==> src/rtl/memory_map.sv <==
// Shared address map and instruction-responder state encoding.
package memory_map;

    localparam logic [31:0] CODE_RAM_BASE_ADDRESS = 32'h0001_0000;
    localparam logic [31:0] CODE_RAM_SIZE_BYTES   = 32'h0001_0000;

    typedef enum logic [1:0] {
        IDLE    = 2'd0,
        WAIT    = 2'd1,
        RESPOND = 2'd2
    } instr_resp_state_t;

endpackage

==> src/rtl/ibex_instr_bus.sv <==
// Ibex-style instruction fetch bus between a fetch master and a memory responder.
interface ibex_instr_bus;
    logic        req;
    logic [31:0] addr;
    logic        gnt;
    logic        rvalid;
    logic [31:0] rdata;
    logic [6:0]  rdata_intg;
    logic        err;

    modport master (output req, addr, input gnt, rvalid, rdata, rdata_intg, err);
    modport slave  (input req, addr, output gnt, rvalid, rdata, rdata_intg, err);
endinterface

==> src/rtl/instr_intg_encoder.sv <==
// Inverted SECDED(39,32) check-bit generator for fetch data integrity.
module instr_intg_encoder (
    input  logic [31:0] data,
    output logic [6:0]  intg
);
    logic [6:0] chk;

    assign chk[0] = ^(data & 32'h2606_BD25);
    assign chk[1] = ^(data & 32'hDEBA_8050);
    assign chk[2] = ^(data & 32'h413D_89AA);
    assign chk[3] = ^(data & 32'h3123_4ED1);
    assign chk[4] = ^(data & 32'hC2C1_323B);
    assign chk[5] = ^(data & 32'h2DCC_624C);
    assign chk[6] = ^(data & 32'h9850_5586);

    // Inversion keeps an all-zero word from carrying all-zero check bits.
    assign intg = chk ^ 7'h2A;
endmodule

==> src/rtl/instr_mem_responder.sv <==
// Instruction-bus responder fronting a synchronous single-port instruction SRAM.
// Optional integrity bits on rdata_intg: define INSTR_MEM_RESPONDER_INTG_EN.
module instr_mem_responder
    import memory_map::*;
#(
    parameter logic [31:0] BASE_ADDRESS = CODE_RAM_BASE_ADDRESS,
    parameter logic [31:0] SIZE_BYTES   = CODE_RAM_SIZE_BYTES,
    parameter int unsigned WAIT_STATES  = 0,
    parameter int unsigned AW           = $clog2(SIZE_BYTES) - 2
) (
    input  logic          clk,
    input  logic          rst,
    ibex_instr_bus.slave  instr_bus,
    output logic          mem_req,
    output logic [AW-1:0] mem_addr,
    input  logic [31:0]   mem_rdata
);
    localparam int unsigned CW = (WAIT_STATES > 0) ? $clog2(WAIT_STATES + 1) : 1;

    instr_resp_state_t state_q, state_d;
    logic [CW-1:0]     cnt_q, cnt_d;
    logic [AW-1:0]     addr_q, mem_addr_q, word, issue_addr;
    logic              hit_q, hit, gnt, rvalid, issue;
    logic [31:0]       offset, rdata;

    // Addresses below the base wrap to a large offset and fall out of range.
    assign offset = instr_bus.addr - BASE_ADDRESS;
    assign hit    = offset < SIZE_BYTES;
    assign word   = offset[AW+1:2];

    assign gnt    = instr_bus.req && !rst && (state_q == IDLE || state_q == RESPOND);
    assign rvalid = (state_q == RESPOND) && !rst;

    always_comb begin
        state_d = state_q;
        cnt_d   = cnt_q;
        case (state_q)
            IDLE, RESPOND: begin
                state_d = IDLE;
                if (gnt) begin
                    state_d = (WAIT_STATES > 0) ? WAIT : RESPOND;
                    cnt_d   = CW'(WAIT_STATES);
                end
            end
            WAIT: begin
                cnt_d = cnt_q - 1'b1;
                if (cnt_q == CW'(1)) state_d = RESPOND;
            end
            default: state_d = IDLE;
        endcase
    end

    always_ff @(posedge clk) begin
        if (rst) begin
            state_q    <= IDLE;
            cnt_q      <= '0;
            addr_q     <= '0;
            hit_q      <= 1'b0;
            mem_addr_q <= '0;
        end else begin
            state_q    <= state_d;
            cnt_q      <= cnt_d;
            mem_addr_q <= mem_addr;
            if (gnt) begin
                addr_q <= word;
                hit_q  <= hit;
            end
        end
    end

    // The SRAM read lands in the cycle before RESPOND so data arrives with rvalid.
    assign issue      = (WAIT_STATES == 0) ? (gnt && hit)
                                           : (state_q == WAIT && cnt_q == CW'(1) && hit_q);
    assign issue_addr = (state_q == WAIT) ? addr_q : word;
    assign mem_req    = issue && !rst;
    assign mem_addr   = mem_req ? issue_addr : mem_addr_q;

    assign rdata = (rvalid && hit_q) ? mem_rdata : 32'h0;

    assign instr_bus.gnt    = gnt;
    assign instr_bus.rvalid = rvalid;
    assign instr_bus.rdata  = rdata;
    assign instr_bus.err    = rvalid && !hit_q;

`ifdef INSTR_MEM_RESPONDER_INTG_EN
    logic [6:0] enc_intg;

    instr_intg_encoder u_intg (
        .data (rdata),
        .intg (enc_intg)
    );

    assign instr_bus.rdata_intg = rvalid ? enc_intg : 7'b0;
`else
    assign instr_bus.rdata_intg = 7'b0;
`endif

endmodule

==> src/flat_wrapper.sv <==
// flat-port wrapper written by rule: the top's interface ports become plain ports
module instr_mem_responder_flat import memory_map::*;
#(
    parameter logic [31:0] BASE_ADDRESS = CODE_RAM_BASE_ADDRESS,
    parameter logic [31:0] SIZE_BYTES   = CODE_RAM_SIZE_BYTES,
    parameter int unsigned WAIT_STATES  = 0,
    parameter int unsigned AW           = $clog2(SIZE_BYTES) - 2
)
  (clk, rst, mem_req, mem_addr, mem_rdata, instr_bus_req, instr_bus_addr, instr_bus_gnt, instr_bus_rvalid, instr_bus_rdata, instr_bus_rdata_intg, instr_bus_err);
  ibex_instr_bus instr_bus_i ();
  input  logic clk;
  input  logic rst;
  output logic mem_req;
  output logic [AW-1:0] mem_addr;
  input  logic [31:0] mem_rdata;
  input wire logic [$bits(instr_bus_i.req)-1:0] instr_bus_req;
  input wire logic [$bits(instr_bus_i.addr)-1:0] instr_bus_addr;
  output wire logic [$bits(instr_bus_i.gnt)-1:0] instr_bus_gnt;
  output wire logic [$bits(instr_bus_i.rvalid)-1:0] instr_bus_rvalid;
  output wire logic [$bits(instr_bus_i.rdata)-1:0] instr_bus_rdata;
  output wire logic [$bits(instr_bus_i.rdata_intg)-1:0] instr_bus_rdata_intg;
  output wire logic [$bits(instr_bus_i.err)-1:0] instr_bus_err;
  assign instr_bus_i.req = instr_bus_req;
  assign instr_bus_i.addr = instr_bus_addr;
  assign instr_bus_gnt = instr_bus_i.gnt;
  assign instr_bus_rvalid = instr_bus_i.rvalid;
  assign instr_bus_rdata = instr_bus_i.rdata;
  assign instr_bus_rdata_intg = instr_bus_i.rdata_intg;
  assign instr_bus_err = instr_bus_i.err;
  instr_mem_responder #(.BASE_ADDRESS(BASE_ADDRESS), .SIZE_BYTES(SIZE_BYTES), .WAIT_STATES(WAIT_STATES), .AW(AW)) u_core (.clk(clk), .rst(rst), .instr_bus(instr_bus_i), .mem_req(mem_req), .mem_addr(mem_addr), .mem_rdata(mem_rdata));
endmodule
==> config.mk <==
export PLATFORM = asap7
export DESIGN_NAME = instr_mem_responder_flat
export DESIGN_NICKNAME = d
export VERILOG_FILES = /design/src/rtl/memory_map.sv /design/src/rtl/ibex_instr_bus.sv /design/src/rtl/instr_intg_encoder.sv /design/src/rtl/instr_mem_responder.sv /design/src/flat_wrapper.sv
export SDC_FILE = /design/constraint.sdc
export NUM_CORES = 1
export LEC_CHECK = 0
export BUFFER_PORTS_ARGS = -buffer_cell BUFx2_ASAP7_75t_R
export CORE_UTILIZATION = 35
export CORNER = TC
export DETAILED_ROUTE_END_ITERATION = 16
export PLACE_DENSITY = 0.74
export SETUP_SLACK_MARGIN = 10.0
export SYNTH_ARGS = -nofsm -noshare
export SYNTH_HDL_FRONTEND = slang
export SYNTH_HIERARCHICAL = 1
export SYNTH_MINIMUM_KEEP_SIZE = 0
export SYNTH_SLANG_ARGS = --single-unit
==> constraint.sdc <==
# times in ps, capacitances in fF
create_clock -name clk -period 560 [get_ports clk]
set_input_delay 112 -clock clk [delete_from_list [all_inputs] [get_ports clk]]
set_output_delay 112 -clock clk [all_outputs]
set_load 1 [all_outputs]
==> metrics.yaml, run 1 <==
floorplanning:
  die_y_um: 9.04
  start_util: 0.369
  die_area_um2: 81.8
  fp-row-count: 25
  core_area_um2: 47.0
  num_io_pins: 124
  dieWidth_um: 9.04
sta:
  worst_clock_skew_ps: 0
  whs_ps: 72.9
  fin_ws_ps: 64.6
  rsz0062_at_grt: "false"
  fmax_ghz: 2.02
  tns_ps: 0
  max_slew_margin: 0.360
  finalCriticalPeriod_ps: 495
  hold_violations: 0
  setup_viol_count_final: 0
  tightest_slew_ps: 205
  drv_slew: 0
  fin_crit_sh: 0.885
setup_path:
  arrival_ps: 383
  critPathCaptureType: "primary output"
  path_class: "input pin to primary output"
  worstPathMaxFanout: 19
  worst_setup_path_start_kind: "input pin"
  cp.required_ps: 448
  crit_top_cell: "BUFx2"
  startpoint: "instr_bus_addr[17]"
  critPathMaxStageDelay_ps: 84
  crit_path_cell_trace: "BUFx2 > OR2x2 > OR5x1 > OR3x1 > INVx5 > OA21x2 > BUFx2"
  r2r-start: "u_core/hit_q"
  critical_path.slowest_cell: "OR3x1"
clock_network:
  post_cts.repair.setup_buffers: 0
  ctsHoldBuffers: 0
  cts_root_buffer: "BUFx2"
  clock_sinks: 16
  ctsResizeCount: 0
  cts_buffers: 3
  cts_tree: "built"
  htree_levels: 1
  clock_path_buffers: 2
  clkTransAtPathRegs_ps: 30
  clk_latency_ps: 43
placement:
  hpwl_um: 419
  preCtsSetupSlack_ps: 64.0
  gp_congestion: 0.527
  portBuffers: 114
yosys:
  synth.most_common_cell: "AND3x1"
  synthTopCellsByCount: "AND3x1, INVx1, NOR2x1, AO21x1, DFFHQNx1"
  synth_seq_cells: 16
  postSynthCellCount: 163
  ys.warnings.count: 33
  synthTopCellsByArea: "DFFHQNx1, AND3x1, NOR2x1, AO21x1, OA21x2"
  synthFlopType: "DFFHQNx1"
  yosysSeqAreaShare: 0.269
  synth_area_per_cell_um2: 0.107
  async_reset_ff_frac: 0
  synth_top_area_cell: "DFFHQNx1"
  synth_top_area_share: 0.269
  ys_types: 20
  synth_area_um2: 17.4
grt:
  grt.total_usage: 0.0708
  grt_max_degree: 35
  grt_pass1_wl_um: 744
  grt_pass1_vias: 1766
  grt_overflow: 0
hold_path:
  hp-start: "u_core/mem_addr_q[4]"
  hp-class: "flop to flop"
layout:
  fill_cells: 299
  layout.nets: 338
  drive_above_1_share: 0.530
  syn_to_final_growth_pct: 50.7
  antenna_cells: 0
status:
  status: "finished clean"
power:
  leakagePower_uw: 0.0270
  max-vdd-ir-drop_mv: 0.604
  p_per_area_mw_per_mm2: 2520
detailed_routing:
  routedWlPerCell_um: 1.54
  m2Wirelength_um: 177
  drc: 0
  drtIter0Drc: 21
  m4WireLength_um: 92
  dr.pass1.iters: 4
  drt-vias-per-instance: 5.66
  wl_m3_um: 188
  totalWireLength_um: 494
  antenna_left: 0
  via_count: 1811
job:
  maxCapViolations: 0
==> metrics by stage <==
step | total power (uW) | cells | util | area [um^2]
after global placement | 47.7 | 316 | 0.549 | 25.8
after global routing | 67.8 | 320 | 0.557 | 26.2
after CTS | 66.4 | 320 | 0.557 | 26.2
after floorplan | 40.0 | 169 | - | 17.6
final | 66.0 | 320 | 0.557 | 26.2
after detailed placement | 47.7 | 316 | 0.549 | 25.8
==> path summary, 6_finish.rpt <==
check	endpoint	slack, ps	depth (start not counted)
hold reg to reg	u_core/mem_addr_q[4]	73	2
setup / recovery	mem_addr[10]	65	7
hold / removal	u_core/mem_addr_q[4]	73	2
setup reg to reg	u_core/hit_q	453	2
==> final cells by class <==
type / count / area (um^2) / area share
clock buffers: 4 / 0.335 / 0.0128
inverters: 20 / 0.933 / 0.0357
multi-input cells: 108 / 10.1 / 0.385
flip-flops and latches: 16 / 4.67 / 0.178
well taps: 50 / 1.46 / 0.0557
tie cells: 7 / 0.306 / 0.0117
repair buffers: 115 / 8.40 / 0.321
==> placed cells by master, fill, tap and decap left out <==
| master | netlist | final |
|---|---|---|
| DFFHQNx1 | 16 | 16 |
| AND5x1 | 2 | 2 |
| OR2x2 | 3 | 3 |
| TIELOx1 | 1 | 7 |
| OR3x1 | 2 | 2 |
| INVx1 | 19 | 19 |
| INVx5 | 1 | 1 |
| OR5x1 | 1 | 1 |
| NOR2x1 | 19 | 19 |
| OR4x2 | 5 | 5 |
| AND3x1 | 32 | 32 |
| BUFx4f | 0 | 1 |
| AND2x2 | 3 | 3 |
| XNOR2x2 | 1 | 1 |
| OA21x2 | 11 | 11 |
| BUFx3 | 0 | 1 |
| AO21x1 | 18 | 18 |
| BUFx2 | 15 | 117 |
| AND4x1 | 9 | 9 |
| OR4x1 | 2 | 2 |
==> critical path: cells and delay by family <==
| kind | cells | cell delay (ps) |
|---|---|---|
| AND/OR/NAND/NOR | 3 | 171 |
| buffers and inverters | 3 | 69 |
| AO/OA/AOI/OAI | 1 | 29 |
==> routing by layer <==
metal / vias to the layer above / part of all wire / global-route usage
M1: 760 / - / -
M2: 856 / 0.36 / 0.146
M3: 150 / 0.38 / 0.124
M4: 45 / 0.19 / 0.0458
M5: 0 / 0.073 / 0.0349
M6: 0 / 0 / 0
M7: - / 0 / 0
==> registers in the layout, indices dropped and copies added (netlist names) <==
| name | cells |
|---|---|
| u_core/mem_addr_q | 14 |
| u_core/hit_q | 1 |
| u_core/state_q | 1 |
==> cells by family after synthesis <==
kind of cell,count (synthesis),share of synthesized area
buffers and inverters,38,0.149
AND/OR/NAND/NOR,78,0.416
XOR/XNOR,1,0.00924
other,1,0.00252
AO/OA/AOI/OAI,29,0.155
flip-flops,16,0.269
==> report_power, final <==
| part | leakage (uW) | internal [uW] | switching (uW) | total [uW] |
|---|---|---|---|---|
| Combinational | 0.0232 | 7.21 | 5.36 | 12.6 |
| Sequential | 0.00351 | 33.6 | 0.0446 | 33.7 |
| Clock | 0.000341 | 8.78 | 11.0 | 19.7 |
(Power assumes the default switching activity.)
==> inputs of run 2 (changes only) <==
- CAP_MARGIN: default -> 20
- CELL_PAD_IN_SITES_DETAIL_PLACEMENT: default -> 0
- CELL_PAD_IN_SITES_GLOBAL_PLACEMENT: default -> 1
- CORE_UTILIZATION: 35 -> 28
- PLACE_DENSITY: 0.74 -> default
- PLACE_DENSITY_LB_ADDON: default -> 0.1
==> run 2 against run 1 <==
- utilization decreased by 11 points
- critical path depth unchanged
- final area increased by 0.22%
- count of clock-buffer cells in the layout decreased by 1
- sequential cell count unchanged
- sequential power about the same
- via count increased by 0.39%
- register-to-register slack about the same
==> metrics.yaml, run 2 (synthesis results as in run 1) <==
status:
  status: "finished clean"
sta:
  hold_violations: 0  # unchanged
  max_slew_margin: 0.349  # -0.0118
  setup_viol_count_final: 0  # unchanged
  tns_ps: 0  # unchanged
  rsz0062_at_grt: "false"
  fin_ws_ps: 63.7  # -0.841 ps
  drv_slew: 0  # unchanged
  fmax_ghz: 2.02  # -0.17%
  fin_crit_sh: 0.886  # +0.00150
  finalCriticalPeriod_ps: 496  # +0.841 ps
  worst_clock_skew_ps: 0  # unchanged
  tightest_slew_ps: 208  # +3.76 ps
detailed_routing:
  routedWlPerCell_um: 1.63  # +5.4%
  totalWireLength_um: 529  # +7.1%
  m2Wirelength_um: 205  # +16%
  drtIter0Drc: 80  # +280%
  wl_m3_um: 207  # +10%
  m4WireLength_um: 70  # -24%
  antenna_left: 0  # unchanged
  drt-vias-per-instance: 5.59  # -1.2%
  routed.top_layer: "M5"
  drc: 0  # unchanged
  dr.pass1.iters: 2  # -2
  via_count: 1818  # +0.39%
grt:
  grt_pass1_wl_um: 811  # +9.0%
  grt_overflow: 0  # unchanged
  grt_pass1_vias: 1746  # -1.1%
  grt.total_usage: 0.0637  # -0.00714
  grt_max_degree: 35  # unchanged
layout:
  largest_reg_flops: 14  # unchanged
  antenna_cells: 0  # unchanged
  layout.nets: 338  # unchanged
  mostFrequentLayoutCell: "BUFx2"
  biggestRegsByFlops: "u_core/mem_addr_q: 14 flops, u_core/hit_q: 1 flops, u_core/state_q: 1 flops"
  syn_to_final_growth_pct: 51.0
  fill_cells: 357  # +19%
  drive_above_1_share: 0.528  # -0.00175
  largest_register: "u_core/mem_addr_q"
  final_cell_mix: "BUFx2, AND3x1, INVx1, NOR2x1, AO21x1"
clock_network:
  htree_levels: 1  # unchanged
  cts_root_buffer: "BUFx2"
  clkTransAtPathRegs_ps: 28  # -2 ps
  post_cts.repair.setup_buffers: 0  # unchanged
  clk_latency_ps: 43  # about the same
  clock_path_buffers: 2  # unchanged
  cts_buffers: 3  # unchanged
  clock_sinks: 16  # unchanged
  ctsHoldBuffers: 0  # unchanged
  ctsResizeCount: 0  # unchanged
  cts_tree: "built"
placement:
  preCtsSetupSlack_ps: 62.1  # -1.95 ps
  gp_congestion: 0.506  # -4.0%
  portBuffers: 114  # unchanged
  hpwl_um: 436  # +4.0%
setup_path:
  path_buf_inv: 3  # unchanged
  worst_setup_path_start_kind: "input pin"
  path_delay_family: "simple AND/OR/NAND/NOR gates"
  arrival_ps: 384  # about the same
  critical_path.slowest_cell: "OR3x1"
  path_class: "input pin to primary output"
  cp.required_ps: 448  # about the same
  crit_path_cell_trace: "BUFx2 > OR2x2 > OR5x1 > OR3x1 > INVx5 > OA21x2 > BUFx2"
  crit_top_cell: "BUFx2"
  critPathCaptureType: "primary output"
  worstPathMaxFanout: 19  # unchanged
  critPathMaxStageDelay_ps: 85  # about the same
floorplanning:
  fp-row-count: 28  # +12%
  die_area_um2: 97.5  # +19%
  dieWidth_um: 9.88  # +9.2%
  die_y_um: 9.88  # +9.2%
  num_io_pins: 124  # unchanged
  core_area_um2: 59.2  # +26%
  start_util: 0.293  # -0.0760
power:
  leakagePower_uw: 0.0269  # -0.50%
  p_per_area_mw_per_mm2: 2370  # -6.0%
  max-vdd-ir-drop_mv: 0.534  # -12%
job:
  maxCapViolations: 0  # unchanged
hold_path:
  hp-class: "flop to flop"
run 2: worst paths after layout:
path	start	to	slack [ps]	cells past startpoint
min reg2reg	u_core/mem_addr_q[3]	u_core/mem_addr_q[3]	73	2
min	u_core/mem_addr_q[3]	u_core/mem_addr_q[3]	73	2
max	instr_bus_addr[17]	mem_addr[6]	64	7
max reg2reg	u_core/hit_q	u_core/hit_q	453	2
run 2: per-stage QoR:
stage               area [um^2]  utilization  hold WS [ps]  total power (uW)  std cells
floorplan                  17.6            -          70.9              40.0        169
global placement           26.0        0.439          72.6              47.7        322
detailed placement         26.0        0.439          72.7              47.8        322
CTS                        26.2        0.443          72.8              62.5        325
global route               26.2        0.443          73.8              64.1        325
finish                     26.2        0.443          72.6              62.2        325
run 2: cell type report:
class / instances / area [um^2] / share of cell area
clock buffers: 3 / 0.219 / 0.00834
inverters: 20 / 0.933 / 0.0356
multi-input cells: 108 / 10.1 / 0.384
flip-flops and latches: 16 / 4.67 / 0.178
well taps: 56 / 1.63 / 0.0623
tie cells: 7 / 0.306 / 0.0117
repair buffers: 115 / 8.40 / 0.320
run 2: tightest hold or removal path, stage by stage, from the launching register on:
cell	delay [ps]
DFFHQNx1	56
NOR2x1	13
AO21x1	20
run 2: where the power goes:
group	total (uW)	switching [uW]	internal [uW]	leakage [uW]
registers	33.7	0.0448	33.6	0.00351
logic	12.6	5.39	7.21	0.0232
clock network	15.9	10.3	5.59	0.000205
total	62.2	15.8	46.4	0.0269
run 2: per-layer routing:
metal	up-vias	global-route usage
M7	-	0
M6	0	0
M5	0	0.0375
M4	51	0.0360
M3	140	0.105
M2	868	0.137
M1	759	-
==> inputs of run 3 (changes only) <==
- CORE_ASPECT_RATIO: default -> 0.8
==> run 3 against run 2 <==
- total power grew 6.1%
- combinational power is essentially flat
- critical endpoint is now mem_addr[13]
- largest cell class unchanged
- register-to-register slack is essentially flat
- critical path type unchanged
==> metrics.yaml, run 3 (synthesis results as in run 1) <==
grt:
  grt_max_degree: 33  # -5.7%
  grt_pass1_wl_um: 800  # -1.4%
  grt.total_usage: 0.0648  # +0.00116
  grt_pass1_vias: 1727  # -1.1%
  grt_overflow: 0  # unchanged
sta:
  max_slew_margin: 0.336  # -0.0127
  worst_clock_skew_ps: 0  # unchanged
  rsz0062_at_grt: "false"
  fmax_ghz: 2.01  # -0.43%
  hold_violations: 0  # unchanged
  finalCriticalPeriod_ps: 498  # +2.12 ps
  whs_ps: 72.5  # -0.107 ps
  drv_slew: 0  # unchanged
  tns_ps: 0  # unchanged
  fin_crit_sh: 0.890  # +0.00379
  setup_viol_count_final: 0  # unchanged
  tightest_slew_ps: 212  # +4.07 ps
power:
  p_per_area_mw_per_mm2: 2510  # +6.0%
  max-vdd-ir-drop_mv: 0.814  # +53%
  leakagePower_uw: 0.0272  # +1.1%
floorplanning:
  core_area_um2: 59.0  # -0.25%
  die_y_um: 9.04  # -8.4%
  num_io_pins: 124  # unchanged
  start_util: 0.294  # +0.000725
  dieWidth_um: 10.8  # +9.4%
  die_area_um2: 97.7  # +0.19%
  fp-row-count: 25  # -11%
clock_network:
  post_cts.repair.setup_buffers: 0  # unchanged
  clkTransAtPathRegs_ps: 29  # about the same
  clock_sinks: 16  # unchanged
  cts_tree: "built"
  ctsResizeCount: 0  # unchanged
  htree_levels: 1  # unchanged
  clock_path_buffers: 2  # unchanged
  cts_root_buffer: "BUFx2"
  ctsHoldBuffers: 0  # unchanged
  clk_latency_ps: 43  # about the same
  cts_buffers: 3  # unchanged
layout:
  antenna_cells: 0  # unchanged
  largest_register: "u_core/mem_addr_q"
  final_cell_mix: "BUFx2, AND3x1, INVx1, NOR2x1, AO21x1"
  stdcell_count: 321  # -1.2%
  syn_to_final_growth_pct: 51.2
  design_area_um2: 26.3  # +0.11%
  biggestRegsByFlops: "u_core/mem_addr_q: 14 flops, u_core/hit_q: 1 flops, u_core/state_q: 1 flops"
  layout.nets: 339  # +0.30%
  mostFrequentLayoutCell: "BUFx2"
  largest_reg_flops: 14  # unchanged
  drive_above_1_share: 0.531  # +0.00348
detailed_routing:
  drt-vias-per-instance: 5.80  # +3.7%
  via_count: 1862  # +2.4%
  drc: 0  # unchanged
  dr.pass1.iters: 4  # +2
  antenna_left: 0  # unchanged
  routed.top_layer: "M5"
  drtIter0Drc: 17  # -79%
  totalWireLength_um: 545  # +3.0%
  wl_m3_um: 207  # unchanged
  m2Wirelength_um: 209  # +2.0%
  routedWlPerCell_um: 1.70  # +4.3%
  m4WireLength_um: 78  # +11%
setup_path:
  rrSetupSlack_ps: 452  # about the same
  worstPathMaxFanout: 19  # unchanged
  path_buf_inv: 3  # unchanged
  path_class: "input pin to primary output"
  crit_top_cell: "BUFx2"
  path_delay_family: "simple AND/OR/NAND/NOR gates"
  arrival_ps: 386  # +2 ps
  worst_setup_path_start_kind: "input pin"
  cp.required_ps: 448  # about the same
  crit_path_cell_trace: "BUFx2 > OR2x2 > OR5x1 > OR3x1 > INVx5 > OA21x2 > BUFx2"
  critical_path.slowest_cell: "OR3x1"
  critPathCaptureType: "primary output"
  critPathMaxStageDelay_ps: 86  # about the same
placement:
  portBuffers: 114  # unchanged
  dpl_cell_area_um2: 25.9  # -0.34%
  gp_congestion: 0.529  # +4.4%
  post-place-cells: 317  # -1.6%
  hpwl_um: 448  # +2.8%
hold_path:
  hp-class: "flop to flop"
status:
  status: "finished clean"
job:
  maxCapViolations: 0  # unchanged
==> run 3: cell types whose count changed in the layout (fill, tap and decap cells not counted) <==
cell    previous run  this run
BUFx3              1         2
BUFx4f             0         1
==> run 3: area by class of cell <==
cell class	count	area, um^2
Tap cell	50	1.46
Clock buffer	4	0.335
Sequential cell	16	4.67
Fill cell	355	32.8
Tie cell	7	0.306
Timing Repair Buffer	116	8.49
Multi-Input combinational cell	108	10.1
Inverter	20	0.933
==> run 3: where the power goes <==
| group | switching [uW] | leakage [uW] | internal, uW |
|---|---|---|---|
| registers | 0.0455 | 0.00351 | 33.6 |
| logic | 5.37 | 0.0233 | 7.29 |
| clock network | 10.9 | 0.000341 | 8.78 |
==> run 3: stage by stage <==
| stage | util | setup WS [ps] | power, uW |
|---|---|---|---|
| 6_report | 0.445 | 61.6 | 66.0 |
| 5_1_grt | 0.445 | 51.3 | 68.2 |
| 4_1_cts | 0.445 | 59.3 | 66.6 |
| 3_5_place_dp | 0.439 | 61.4 | 47.8 |
| 3_3_place_gp | 0.439 | 60.3 | 47.8 |
| 2_1_floorplan | - | 146 | 40.0 |
==> run 3: worst paths after layout <==
kind | depth (start not counted) | start | end
worst min-delay path | 2 | u_core/mem_addr_q[9] | u_core/mem_addr_q[9]
worst max register to register | 2 | u_core/hit_q | u_core/hit_q
worst min register to register | 2 | u_core/mem_addr_q[9] | u_core/mem_addr_q[9]
worst max-delay path | 7 | instr_bus_addr[17] | mem_addr[13]
==> run 3: worst min-delay path: cells and delay by family (launching register included) <==
| family | cells | cell delay, ps |
|---|---|---|
| compound gates | 1 | 20 |
| simple gates | 1 | 13 |
| flops | 1 | 56 |
==> run 3: metal layers <==
metal,GRT usage,vias up
M6,0,0
M2,0.147,870
M7,0,-
M4,0.0410,71
M1,-,762
M5,0.0332,0
M3,0.101,159
